--- src/rtl/trap_csr_unit.sv ---
// Machine-mode trap/CSR stage: holds mstatus.MIE/MPIE, mtvec, mepc, mcause, mscratch,
// services CSR read/modify/write and issues a registered one-cycle PC redirect on traps and mret.
module trap_csr_unit #(
  parameter int              XLEN      = 32,
  parameter logic [XLEN-1:0] MTVEC_RST = 32'h0000_0100
) (
  input  logic            i_clk,
  input  logic            i_rst,
  input  logic            i_ecall,
  input  logic            i_mret,
  input  logic            i_illegal,
  input  logic [XLEN-1:0] i_pc,
  input  logic [1:0]      i_csrOp,
  input  logic [11:0]     i_csrAddr,
  input  logic [XLEN-1:0] i_csrWdata,
  output logic [XLEN-1:0] o_csrRdata,
  output logic            o_redirect,
  output logic [XLEN-1:0] o_redirectPc,
  output logic            o_mie
);

  localparam logic [11:0] ADDR_MSTATUS  = 12'h300;
  localparam logic [11:0] ADDR_MTVEC    = 12'h305;
  localparam logic [11:0] ADDR_MSCRATCH = 12'h340;
  localparam logic [11:0] ADDR_MEPC     = 12'h341;
  localparam logic [11:0] ADDR_MCAUSE   = 12'h342;

  localparam logic [XLEN-1:0] CAUSE_ILLEGAL = XLEN'(4'd2);
  localparam logic [XLEN-1:0] CAUSE_ECALL_M = XLEN'(4'd11);

  typedef enum logic [0:0] {
    IDLE  = 1'b0,
    FLUSH = 1'b1
  } state_e;

  state_e          state_q, state_d;
  logic            mie_q, mie_d;
  logic            mpie_q, mpie_d;
  logic [XLEN-1:0] mtvec_q, mtvec_d;
  logic [XLEN-1:0] mepc_q, mepc_d;
  logic [XLEN-1:0] mcause_q, mcause_d;
  logic [XLEN-1:0] mscratch_q, mscratch_d;
  logic            redirect_q, redirect_d;
  logic [XLEN-1:0] redirect_pc_q, redirect_pc_d;

  logic [XLEN-1:0] rdata_s;
  logic [XLEN-1:0] csr_new_s;

  // Old-value read mux; unmapped addresses and unimplemented mstatus bits read zero
  always_comb begin
    rdata_s = '0;
    case (i_csrAddr)
      ADDR_MSTATUS: begin
        rdata_s[3]     = mie_q;
        rdata_s[7]     = mpie_q;
        rdata_s[12:11] = 2'b11;
      end
      ADDR_MTVEC:    rdata_s = mtvec_q;
      ADDR_MSCRATCH: rdata_s = mscratch_q;
      ADDR_MEPC:     rdata_s = {mepc_q[XLEN-1:2], 2'b00};
      ADDR_MCAUSE:   rdata_s = mcause_q;
      default:       rdata_s = '0;
    endcase
  end

  // Read-modify-write value for RW/RS/RC
  always_comb begin
    csr_new_s = rdata_s;
    case (i_csrOp)
      2'b01:   csr_new_s = i_csrWdata;
      2'b10:   csr_new_s = rdata_s | i_csrWdata;
      2'b11:   csr_new_s = rdata_s & ~i_csrWdata;
      default: csr_new_s = rdata_s;
    endcase
  end

  // Trap/mret sequencing and CSR writes; trap events win over a same-cycle CSR write
  always_comb begin
    state_d       = state_q;
    mie_d         = mie_q;
    mpie_d        = mpie_q;
    mtvec_d       = mtvec_q;
    mepc_d        = mepc_q;
    mcause_d      = mcause_q;
    mscratch_d    = mscratch_q;
    redirect_d    = 1'b0;
    redirect_pc_d = redirect_pc_q;
    case (state_q)
      IDLE: begin
        if (i_illegal || i_ecall) begin
          mepc_d        = i_pc;
          mcause_d      = i_illegal ? CAUSE_ILLEGAL : CAUSE_ECALL_M;
          mpie_d        = mie_q;
          mie_d         = 1'b0;
          redirect_d    = 1'b1;
          redirect_pc_d = {mtvec_q[XLEN-1:2], 2'b00};
          state_d       = FLUSH;
        end else if (i_mret) begin
          mie_d         = mpie_q;
          mpie_d        = 1'b1;
          redirect_d    = 1'b1;
          redirect_pc_d = {mepc_q[XLEN-1:2], 2'b00};
          state_d       = FLUSH;
        end else if (i_csrOp != 2'b00) begin
          case (i_csrAddr)
            ADDR_MSTATUS: begin
              mie_d  = csr_new_s[3];
              mpie_d = csr_new_s[7];
            end
            ADDR_MTVEC:    mtvec_d    = {csr_new_s[XLEN-1:2], 2'b00};
            ADDR_MSCRATCH: mscratch_d = csr_new_s;
            ADDR_MEPC:     mepc_d     = csr_new_s;
            ADDR_MCAUSE:   mcause_d   = csr_new_s;
            default:       mscratch_d = mscratch_q;
          endcase
        end else begin
          state_d = IDLE;
        end
      end
      // Flushed slot: the instruction here never retires
      FLUSH:   state_d = IDLE;
      default: state_d = IDLE;
    endcase
  end

  // State registers with synchronous reset
  always_ff @(posedge i_clk) begin
    if (i_rst) begin
      state_q       <= IDLE;
      mie_q         <= 1'b0;
      mpie_q        <= 1'b0;
      mtvec_q       <= {MTVEC_RST[XLEN-1:2], 2'b00};
      mepc_q        <= '0;
      mcause_q      <= '0;
      mscratch_q    <= '0;
      redirect_q    <= 1'b0;
      redirect_pc_q <= '0;
    end else begin
      state_q       <= state_d;
      mie_q         <= mie_d;
      mpie_q        <= mpie_d;
      mtvec_q       <= mtvec_d;
      mepc_q        <= mepc_d;
      mcause_q      <= mcause_d;
      mscratch_q    <= mscratch_d;
      redirect_q    <= redirect_d;
      redirect_pc_q <= redirect_pc_d;
    end
  end

  assign o_csrRdata   = rdata_s;
  assign o_redirect   = redirect_q;
  assign o_redirectPc = redirect_pc_q;
  assign o_mie        = mie_q;

endmodule
--- config.mk ---
export PLATFORM = ihp-sg13g2
export DESIGN_NAME = trap_csr_unit
export DESIGN_NICKNAME = d
export VERILOG_FILES = /design/src/rtl/trap_csr_unit.sv
export SDC_FILE = /design/constraint.sdc
export NUM_CORES = 1
export LEC_CHECK = 0
export BUFFER_PORTS_ARGS = -buffer_cell sg13g2_buf_4
export CAP_MARGIN = 20
export CORE_MARGIN = 24
export CORE_UTILIZATION = 63
export CTS_CLUSTER_DIAMETER = 80
export DETAILED_ROUTE_END_ITERATION = 7
export MAX_ROUTING_LAYER = Metal4
export PLACE_DENSITY = 0.87
export SLEW_MARGIN = 20
export SYNTH_ARGS = -nofsm -noshare
export SYNTH_HDL_FRONTEND = slang
export SYNTH_SLANG_ARGS = --single-unit
--- constraint.sdc ---
create_clock -name i_clk -period 2.8 [get_ports i_clk]
set_input_delay 0.14 -clock i_clk [delete_from_list [all_inputs] [get_ports i_clk]]
set_output_delay 0.14 -clock i_clk [all_outputs]
set_load 0.02 [all_outputs]
Word level (Yosys, flattened, before mapping). Cells that the tools add are included.

Eq/ne operators: 9. Muxes and demuxes: 30. Bitwise operators: 6. Reductions and logical operators: 15.

Operator list (count): $mux 32 (10); $pmux 32 s3 (1); $pmux 19 s4 (1); $eq 12x10->1 const B (5); $pmux 3 s4 (3); $and 32x32->32 (1); $not 32->32 (1); $or 32x32->32 (1); $mux 1 (10); $pmux 1 s5 (2); $pmux 2 s5 (1); $reduce_and 5->1 (2); $reduce_bool 2->1 (5); $reduce_and 4->1 (2); $reduce_bool 3->1 (2); $eq 2x2->1 const B (2); $mux 4 (1); $not 1->1 (3); $reduce_and 3->1 (1); $eq 2x1->1 const B (1); $ne 2x1->1 const B (1); $pmux 1 s2 (1); $reduce_and 2->1 (1); $reduce_or 2->1 (1); $logic_or 1x1->1 (1).

Register bits after elaboration: 162. Bits of input ports: 83. Output and inout bits: 66. Word-level logic and storage cells: 69.

Longest topological paths before layout. Gate-level depths: netlist (run 1).

Word-level depth: 8. Gate-level depth with buffers: 11. Mapped depth without buffers: 6.

Worst setup path before layout (run 1). Ideal clock, no wire load.

Kind: input to register. Start point: input port i_csrAddr[1]. End point: register mcause_q[0]. Library setup time: 0.118 ns. Data arrival time: 1.181 ns. Data required time: 2.682 ns. Setup slack: 1.501 ns. Stages: 8. Path buffers: 3. Cell sequence: buf_8 -> buf_4 -> buf_1 -> a21oi_1 -> nor3_1 -> o21ai_1 -> nor4_1 -> nand2b_1.

Cells in the longest elaborated chain, start to end: 8. Elaborated cells on any way between the ends: 14. Classes of those cells: eq/ne (4); mux (6); bitwise (2); reduce/logical (2).

RTL lines: from (decl) (RTL line 14) `input logic [11:0] i_csrAddr,`; $eq 12x10->1 (RTL line 52) `case (i_csrAddr)`; $pmux 3 s4 (*) (RTL line 52); via o_csrRdata[0] (RTL line 16) `output logic [XLEN-1:0] o_csrRdata,`; $and 32x32->32 or $or 32x32->32 (tied branches) (RTL line 72, 71); $pmux 32 s3 (*) (RTL line 69) `case (i_csrOp)`; $mux 32 (*) (RTL line 105) `case (i_csrAddr)`; $mux 32 (*) (RTL line 104) `end else if (i_csrOp != 2'b00) begin`; $mux 32 (*) (RTL line 98) `end else if (i_mret) begin`; $mux 32 (*) (RTL line 90) `if (i_illegal || i_ecall) begin`; to (signal assigned) (RTL line 144) `mcause_q <= mcause_d;`; to (decl) (RTL line 41) `logic [XLEN-1:0] mcause_q, mcause_d;`.

Mark *: on every way through the listed nets, which the timed path passes. The rest lies on a longest branch. The select of a mux whose other input is x is not followed. A chain may end at the register's enable or synchronous reset.

Worst setup path in the final report (run 1).
Start point: input port i_illegal. End point: register mscratch_q[26].

Cells in the longest elaborated chain, start to end: 3.

RTL lines: from (decl) (RTL line 11) `input logic i_illegal,`; $logic_or 1x1->1 (RTL line 90); $not 1->1 (no line); $reduce_and 5->1 (no line); to (signal assigned) (RTL line 145) `mscratch_q <= mscratch_d;`; to (decl) (RTL line 42) `logic [XLEN-1:0] mscratch_q, mscratch_d;`.

Every way passes these cells.

==> impl_metrics.yaml, run 1 <==
finish:
  area_growth_pct: 26.64
  most-common-layout-cells: "182 x o21ai_1, 157 x dfrbpq_1, 157 x tiehi"
  n_antenna_cell: 0
  final_area_um2: 21880
  fin_nets: 1595
  layout_commonest_cell: "o21ai_1"
  drive_gt1_frac: 0.1441
sta:
  worstMarginPinSlew_ns: 0.5960
  finalSetupViolCount: 0
  fin_tns_setup_ns: 0
  finalClockSkew_ns: 0.01645
  slew_headroom: 0.7623
  finalHoldViolCount: 0
  fin_crit_ns: 1.907
  hold-worst-slack_ns: 0.02208
  max_freq_mhz: 524.3
  rsz0062_at_grt: "no"
  maxSlewViolCount: 0
  fanout_violations: 1
  fin_crit_sh: 0.6812
clock_tree:
  root_buffer: "buf_8"
  cts-htree-levels: 5
  cts_max_path_buffers: 3
  post_cts_resized: 0
  postCtsSetupBuffers: 0
  cts.sinks: 157
  clk_latency_ns: 0.38
  cts_buffers: 49
  cts_tree: "done"
  clk_pin_slew_ns: 0.03
run:
  drv_cap: 0
power:
  leakage_nw: 470.0
  p_seq_frac: 0.516
  combPwrFrac: 0.077
  clkPwrFrac: 0.407
  worst_ir_drop_vdd_v: 0.002367
  p_int_mw: 4.985
  pwr_density_cell_nw_per_um2: 278.1
  power_switching_mw: 1.101
  swShare: 0.1808
worst_setup_path:
  cp-startpoint: "i_illegal"
  startpoint_type: "input port"
  critPathRequiredTime_ns: 3.04
  r2r-start: "state_q"
  path_class: "in -> reg"
  end_kind: "flip-flop"
  r2r_cells: 7
  crit_path_max_fanout: 8
  crit_arrival_ns: 2.14
yosys:
  syn_area_um2: 17280
  syn_avg_cell_area_um2: 15.13
  ys_ff_latch: 157
  ys_warn_count: 1
  synth_cell_type_count: 36
  postSynthCellCount: 1142
  synth-seq-area-share: 0.4451
floorplan:
  dieHeight_um: 213.6
  num_rows: 43
  die_area_um2: 45630
  core-area_um2: 26920
  boundaryPins: 149
  die_w_um: 213.6
  initial_core_util: 0.6420
  num_tap_cells: 0
grt:
  grt_pass1_vias: 9427
  grt_use_total: 0.1830
  grt_max_degree: 17
  grt_pass1_wl_um: 68820
  grt_overflow_total: 0
  antenna_found_initial: 0
route:
  wire_per_inst_um: 29.97
  drt_iter0_drc: 850
  drc: 0
  wl_metal2_um: 22080
  routed_wl_um: 45350
  dr.pass1.iters: 5
  vias: 9753
  viasPerCell: 6.446
  metal3_length_um: 19770
  ant_nets: 0
  dr_wl_metal4_um: 3504
worst_hold_path:
  hp-start: "i_pc[24]"
  worstHoldPathCells: 4
  min_path_type: "in -> reg"
placed_design:
  portBuffers: 144
  gp_congestion: 0.6820
  placed_area_um2: 20300
  dp_hpwl_um: 35340
status:
  violations: "max-fanout violations"
  status: "finished with violations"
critical path, stage by stage:
cell	delay (ns)
dlygate4sd3_1	0.37
buf_4	0.09
or2_1	0.21
nor4_2	0.24
and2_1	0.29
buf_2	0.21
buf_1	0.21
buf_1	0.21
o21ai_1	0.10
a21oi_1	0.08
routing by layer:
layer   share of wire  global-route usage  vias to the layer above
Metal5              0                   -                        -
Metal4          0.077            0.003226                        0
Metal3           0.44              0.2033                      580
Metal2           0.49              0.3366                     4422
Metal1              -                   -                     4751
power groups by stage:
stage	Sequential [mW]	Combinational, mW	Clock [mW]
after floorplan	3.16	0.275	0
after global placement	3.16	0.437	0
after detailed placement	3.16	0.448	0
after CTS	3.14	0.455	2.47
after global routing	3.14	0.509	2.57
final	3.14	0.469	2.48
synth_stat cells (all sizes together):
| cell | number | area, um2 |
|---|---|---|
| o21ai | 182 | 1651 |
| dfrbpq | 157 | 7691 |
| a21oi | 154 | 1413 |
| nand2 | 139 | 1020 |
| buf | 114 | 1158 |
| nor2 | 54 | 391.9 |
| a22oi | 45 | 488.2 |
| nor2b | 39 | 357.4 |
| and2 | 37 | 335.7 |
| nor3 | 37 | 379.2 |
| mux2 | 34 | 616.9 |
| and4 | 31 | 450.0 |
| nand3 | 22 | 199.6 |
| nand2b | 20 | 192.3 |
| a221oi | 17 | 246.8 |
| xnor2 | 15 | 217.7 |
| or2 | 11 | 99.79 |
| inv | 9 | 48.99 |
| nand4 | 7 | 76.20 |
| a21o | 6 | 78.02 |
| nor4 | 5 | 87.09 |
| nand3b | 3 | 38.10 |
| or3 | 1 | 12.70 |
| or4 | 1 | 14.52 |
| tiehi | 1 | 7.258 |
| tielo | 1 | 7.258 |
kinds of logic (layout without fill, tap and decap cells):
family,Yosys count,in the layout,synth area share
other,2,159,0.0008401
buffers and inverters,123,337,0.06983
AND/OR/NAND/NOR,407,407,0.2115
XOR/XNOR,15,15,0.01260
multiplexers,34,34,0.03570
AO/OA/AOI/OAI,404,404,0.2244
flip-flops,157,157,0.4451
through the flow:
| stage | setup slack (ns) | util | total power, mW | std cells |
|---|---|---|---|---|
| floorplan | 1.501 | - | 3.432 | 1299 |
| global placement | 0.8356 | 0.7541 | 3.597 | 1457 |
| detailed placement | 0.7703 | 0.7541 | 3.610 | 1457 |
| CTS | 0.9878 | 0.8118 | 6.062 | 1511 |
| global route | 0.8540 | 0.8130 | 6.223 | 1513 |
| finish | 0.8927 | 0.8130 | 6.086 | 1513 |
final cells by class:
cell class | count | area (um2)
multi-input cells | 860 | 8368
fillers | 1108 | 5033
inverters | 9 | 48.99
flip-flops and latches | 157 | 7691
clock inverters | 3 | 16.33
clock buffers | 49 | 1504
tie cells | 159 | 1154
repair buffers | 276 | 3101
state kept, by name, summed over array words and instances (netlist names):
register	flops
mepc_q	30
mpie_q	1
mtvec_q	30
o_redirectPc	30
mscratch_q	32
state_q	1
o_mie	1
mcause_q	32
worst paths after layout:
| kind | endpoint | slack, ns |
|---|---|---|
| hold reg to reg | mcause_q[22] | 0.28 |
| setup reg to reg | mscratch_q[26] | 1.05 |
| setup / recovery | mscratch_q[26] | 0.89 |
| hold / removal | mepc_q[24] | 0.02 |
repair_timing:
action / 4_1_cts / 5_1_grt
hold buffers: 2 / 2
endpoints found under the setup margin: 0 / 0
endpoints found under the hold margin: 3 / 2
Power figures use the tool's default switching activity.
==> run 2, diff against run 1 <==
--- a/config.mk
+++ b/config.mk
@@ -8,11 +8,11 @@
 export BUFFER_PORTS_ARGS = -buffer_cell sg13g2_buf_4
 export CAP_MARGIN = 20
 export CORE_MARGIN = 24
-export CORE_UTILIZATION = 63
+export CORE_UTILIZATION = 58
 export CTS_CLUSTER_DIAMETER = 80
 export DETAILED_ROUTE_END_ITERATION = 7
 export MAX_ROUTING_LAYER = Metal4
-export PLACE_DENSITY = 0.87
+export PLACE_DENSITY = 0.81
 export SLEW_MARGIN = 20
 export SYNTH_ARGS = -nofsm -noshare
 export SYNTH_HDL_FRONTEND = slang
==> constraint.sdc (replaced) <==
create_clock -name i_clk -period 1.8 [get_ports i_clk]
set_input_delay 0.09 -clock i_clk [delete_from_list [all_inputs] [get_ports i_clk]]
set_output_delay 0.09 -clock i_clk [all_outputs]
set_load 0.02 [all_outputs]
==> impl_metrics.yaml, run 2 (synthesis gave the netlist of run 1 again) <==
status:
  status: "finished with violations"
  violations: "max-fanout violations"
route:
  routed_wl_um: 46980
  ant_nets: 0
  wire_per_inst_um: 30.06
  dr.pass1.iters: 5
  viasPerCell: 6.387
  vias: 9983
  drt_iter0_drc: 741
  drc: 0
sta:
  hold-worst-slack_ns: 0.02033
  fanout_violations: 1
  max_freq_mhz: 591.3
  finalHoldViolCount: 0
  fin_crit_ns: 1.691
  rsz0062_at_grt: "no"
  worstMarginPinSlew_ns: 0.4413
  maxSlewViolCount: 0
  fin_crit_sh: 0.9395
  slew_headroom: 0.8240
  finalClockSkew_ns: 0.006556
  fin_tns_setup_ns: 0
  finalSetupViolCount: 0
placed_design:
  place_inst: 1479
  portBuffers: 144
  dp_hpwl_um: 36130
  gp_congestion: 0.6653
finish:
  layout_commonest_cell: "o21ai_1"
  n_antenna_cell: 0
  final_cells: 1563
  fin_nets: 1645
  drive_gt1_frac: 0.1504
  reg_top3: "mcause_q (32), mscratch_q (32)"
  area_growth_pct: 30.78
  most-common-layout-cells: "182 x o21ai_1, 157 x dfrbpq_1, 157 x tiehi"
worst_setup_path:
  r2r_cells: 7
  crit_path_max_fanout: 8
  end_kind: "flip-flop"
  r2r-start: "mscratch_q[0]"
  r2r_slack_ns: 0.31
  crit_arrival_ns: 1.95
  critPathRequiredTime_ns: 2.06
  cp-startpoint: "i_illegal"
  startpoint_type: "input port"
  path_class: "in -> reg"
  r2r-end: "mcause_q[0]"
grt:
  antenna_found_initial: 0
  grt_overflow_total: 0
  grt_max_degree: 17
  grt_pass1_wl_um: 70960
  grt_pass1_vias: 9737
  grt_use_total: 0.1778
clock_tree:
  clk_latency_ns: 0.37
  cts-htree-levels: 5
  clk_pin_slew_ns: 0.03
  cts.sinks: 157
  cts_buffers: 49
  cts_tree: "done"
  cts_max_path_buffers: 3
  root_buffer: "buf_8"
floorplan:
  num_rows: 45
  die_area_um2: 48670
  dieHeight_um: 220.6
  boundaryPins: 149
  die_w_um: 220.6
  initial_core_util: 0.5895
  num_tap_cells: 0
  core-area_um2: 29310
power:
  pwr_density_cell_nw_per_um2: 422.1
  worst_ir_drop_vdd_v: 0.007985
  finalPower_mw: 9.538
  leakage_nw: 588.6
worst_hold_path:
  min_path_type: "in -> reg"
  worstHoldEndpoint: "mepc_q[7]"
  hp-start: "i_pc[7]"
  worstHoldPathCells: 4
run:
  drv_cap: 0
run 2: area by class of cell:
| class | instances | area [um2] |
|---|---|---|
| clock buffer | 49 | 1504 |
| fill | 1249 | 6713 |
| timing repair buffer | 326 | 3808 |
| sequential | 157 | 7691 |
| clock inverter | 3 | 16.33 |
| inverter | 9 | 48.99 |
| tie | 159 | 1154 |
| multi-input combinational | 860 | 8375 |
run 2: how the worst max path moves through the flow:
| stage | slack [ns] | cells past startpoint | endpoint |
|---|---|---|---|
| after floorplan | 0.55 | 8 | mcause_q[0] |
| after global routing | 0.07 | 10 | mepc_q[7] |
| after global placement | 0.20 | 9 | mepc_q[5] |
| after CTS | 0.09 | 9 | mcause_q[0] |
| after detailed placement | 0.15 | 8 | mepc_q[13] |
| final | 0.11 | 9 | mcause_q[0] |
run 2: worst max-delay path, cell delays in order:
cell and delay (ns):
dlygate4sd3_1 0.35, buf_4 0.10, or2_1 0.21, buf_2 0.20, a21o_1 0.14, nand2_2 0.13
nor4_1 0.24, nand2b_1 0.12, dlygate4sd3_1 0.36
run 2: power breakdown:
group / internal (mW) / switching, mW
combinational: 0.329 / 0.459
clock: 2.64 / 1.23
sequential: 4.83 / 0.0513
run 2: routing by layer:
| metal | wire length (um) | track usage | up-vias |
|---|---|---|---|
| Metal1 | - | - | 4858 |
| Metal2 | 22910 | 0.3220 | 4617 |
| Metal3 | 21130 | 0.2031 | 508 |
| Metal4 | 2941 | 0.001001 | 0 |
| Metal5 | 0 | - | - |
run 2: through the flow:
step	utilization	area, um2	setup WS (ns)
3_3_place_gp	0.7010	20550	0.2001
2_1_floorplan	-	18420	0.5511
5_1_grt	0.7710	22600	0.07323
6_report	0.7710	22600	0.1088
3_5_place_dp	0.7010	20550	0.1515
4_1_cts	0.7707	22590	0.08986
run 2: repair_timing:
item                                    4_1_cts  5_1_grt
setup buffers                                 0        0
endpoints found under the setup margin        0        7
resized for setup                             0        2
hold buffers                                 32        0
hold endpoints to repair                     30        0
==> run 3, diff against run 2 <==
--- a/config.mk
+++ b/config.mk
@@ -8,11 +8,11 @@
 export BUFFER_PORTS_ARGS = -buffer_cell sg13g2_buf_4
 export CAP_MARGIN = 20
 export CORE_MARGIN = 24
-export CORE_UTILIZATION = 58
+export CORE_UTILIZATION = 53
 export CTS_CLUSTER_DIAMETER = 80
 export DETAILED_ROUTE_END_ITERATION = 7
 export MAX_ROUTING_LAYER = Metal4
-export PLACE_DENSITY = 0.81
+export PLACE_DENSITY = 0.78
 export SLEW_MARGIN = 20
 export SYNTH_ARGS = -nofsm -noshare
 export SYNTH_HDL_FRONTEND = slang
==> constraint.sdc (replaced) <==
create_clock -name i_clk -period 1.5 [get_ports i_clk]
set_input_delay 0.075 -clock i_clk [delete_from_list [all_inputs] [get_ports i_clk]]
set_output_delay 0.075 -clock i_clk [all_outputs]
set_load 0.02 [all_outputs]
==> impl_metrics.yaml, run 3 (synthesis gave the netlist of run 1 again) <==
placed_design:
  pre_cts_ws_ns: -0.03950
  portBuffers: 144
  dp_hpwl_um: 36830
  gp_congestion: 0.6550
grt:
  metal3_usage: 0.1868
  grt_pass1_wl_um: 70240
  use_metal4: 0.003544
  top_usage_layer: "Metal2"
  grt_max_degree: 17
  grt_use_total: 0.1626
  antenna_found_initial: 0
  grt_pass1_vias: 9921
  grt_overflow_total: 0
  grtUsagemetal2: 0.2907
worst_setup_path:
  worstPathCellList: "dlygate4sd3_1 -> buf_4 -> or2_1 -> buf_2 -> nor2_1 -> and2_1 -> nand4_1 -> buf_4 -> buf_4 -> buf_1 -> o21ai_1"
  crit_arrival_ns: 1.68
  end_kind: "flip-flop"
  crit_path_max_incr_delay_ns: 0.36
  crit_slowest_cell: "dlygate4sd3_1"
  path_class: "in -> reg"
  cp_num_buf_inv: 6
  crit_top_cell: "buf_4"
  crit_path_max_fanout: 8
  startpoint_type: "input port"
  crit_family: "buffers and inverters"
  critPathRequiredTime_ns: 1.73
clock_tree:
  cts_tree: "done"
  cts-htree-levels: 5
  root_buffer: "buf_8"
  postCtsSetupBuffers: 0
  clk_latency_ns: 0.38
  cts_max_path_buffers: 3
  post_cts_resized: 0
  cts.sinks: 157
  clk_pin_slew_ns: 0.03
  cts_buffers: 49
  cts_hold_buf: 33
floorplan:
  dieHeight_um: 228.6
  die_area_um2: 52240
  boundaryPins: 149
  num_tap_cells: 0
  num_rows: 47
  die_w_um: 228.6
  core-area_um2: 32060
  initial_core_util: 0.5389
finish:
  layout.area.seq_um2: 7691
  area_growth_pct: 33.50
  drive_gt1_frac: 0.1646
  n_antenna_cell: 0
  num-fill-cells: 1499
  multiInputGateArea_um2: 8368
  layout_commonest_cell: "o21ai_1"
  reg_top3: "mcause_q (32), mscratch_q (32)"
  most-common-layout-cells: "182 x o21ai_1, 157 x dfrbpq_1, 157 x tiehi"
  fin_nets: 1686
worst_hold_path:
  min_path_type: "in -> reg"
route:
  drc: 0
  drt_iter0_drc: 716
  wire_per_inst_um: 28.74
  dr.pass1.iters: 5
  ant_nets: 0
  viasPerCell: 6.168
  vias: 9894
  routed_wl_um: 46100
power:
  worst_ir_drop_vdd_v: 0.01193
  pwr_density_cell_nw_per_um2: 495.7
  leakage_nw: 726.4
sta:
  max_freq_mhz: 692.6
  fanout_violations: 1
  finalClockSkew_ns: 0.008796
  fin_crit_ns: 1.444
  slew_headroom: 0.8326
  fin_tns_setup_ns: 0
  layout_setup_ws_ns: 0.05623
  finalSetupViolCount: 0
  rsz0062_at_grt: "no"
  maxSlewViolCount: 0
  fin_crit_sh: 0.9625
  finalHoldViolCount: 0
  worstMarginPinSlew_ns: 0.4197
status:
  status: "finished with violations"
  violations: "max-fanout violations"
run:
  drv_cap: 0
run 3: cell count changes in the layout (fill, tap and decap cells not counted):
cell	delta
nor2b_1	+1
buf_2	+18
buf_8	+5
nor2b_2	-1
nand2_2	-1
buf_4	+8
dlygate4sd3_1	+1
buf_1	+9
nand2_1	+1
run 3: cell type report:
type,instances,share of cell area
multi-input cells,860,0.3627
flip-flops and latches,157,0.3334
repair buffers,367,0.1858
clock buffers,49,0.06520
tie cells,159,0.05002
inverters,9,0.002123
clock inverters,3,0.0007078
run 3: power breakdown:
group / internal [mW] / switching [mW]
registers: 5.80 / 0.0630
clock network: 3.17 / 1.44
logic: 0.422 / 0.548
run 3: metal layers:
layer / vias up / wire (um) / part of all wire
Metal5: - / 0 / 0
Metal4: 0 / 2633 / 0.057
Metal3: 397 / 20710 / 0.45
Metal2: 4564 / 22750 / 0.49
Metal1: 4933 / - / -
run 3: worst paths after layout:
kind | startpoint | cells past startpoint | to | slack [ns]
max | i_illegal | 11 | mcause_q[28] | 0.06
min | i_pc[11] | 4 | mepc_q[11] | 0.03
max reg2reg | state_q | 7 | mcause_q[28] | 0.17
min reg2reg | mcause_q[20] | 2 | mcause_q[20] | 0.28
run 3: metrics by stage:
stage | power (mW) | std cells | util | cell area (um2) | hold WS, ns
final | 11.44 | 1604 | 0.7195 | 23070 | 0.03076
after floorplan | 6.406 | 1299 | - | 18420 | 0.2052
after global placement | 6.775 | 1518 | 0.6550 | 21000 | 0.2716
after CTS | 11.42 | 1604 | 0.7195 | 23070 | 0.007133
after global routing | 11.72 | 1604 | 0.7195 | 23070 | 0.01975
after detailed placement | 6.793 | 1519 | 0.6553 | 21010 | 0.2793
run 3: worst reg2reg max path: stages, from the launching register on:
cell	delay (ns)
dfrbpq_1	0.24
nor2b_1	0.15
and2_1	0.13
nand4_1	0.15
buf_4	0.15
buf_4	0.09
buf_1	0.16
o21ai_1	0.13
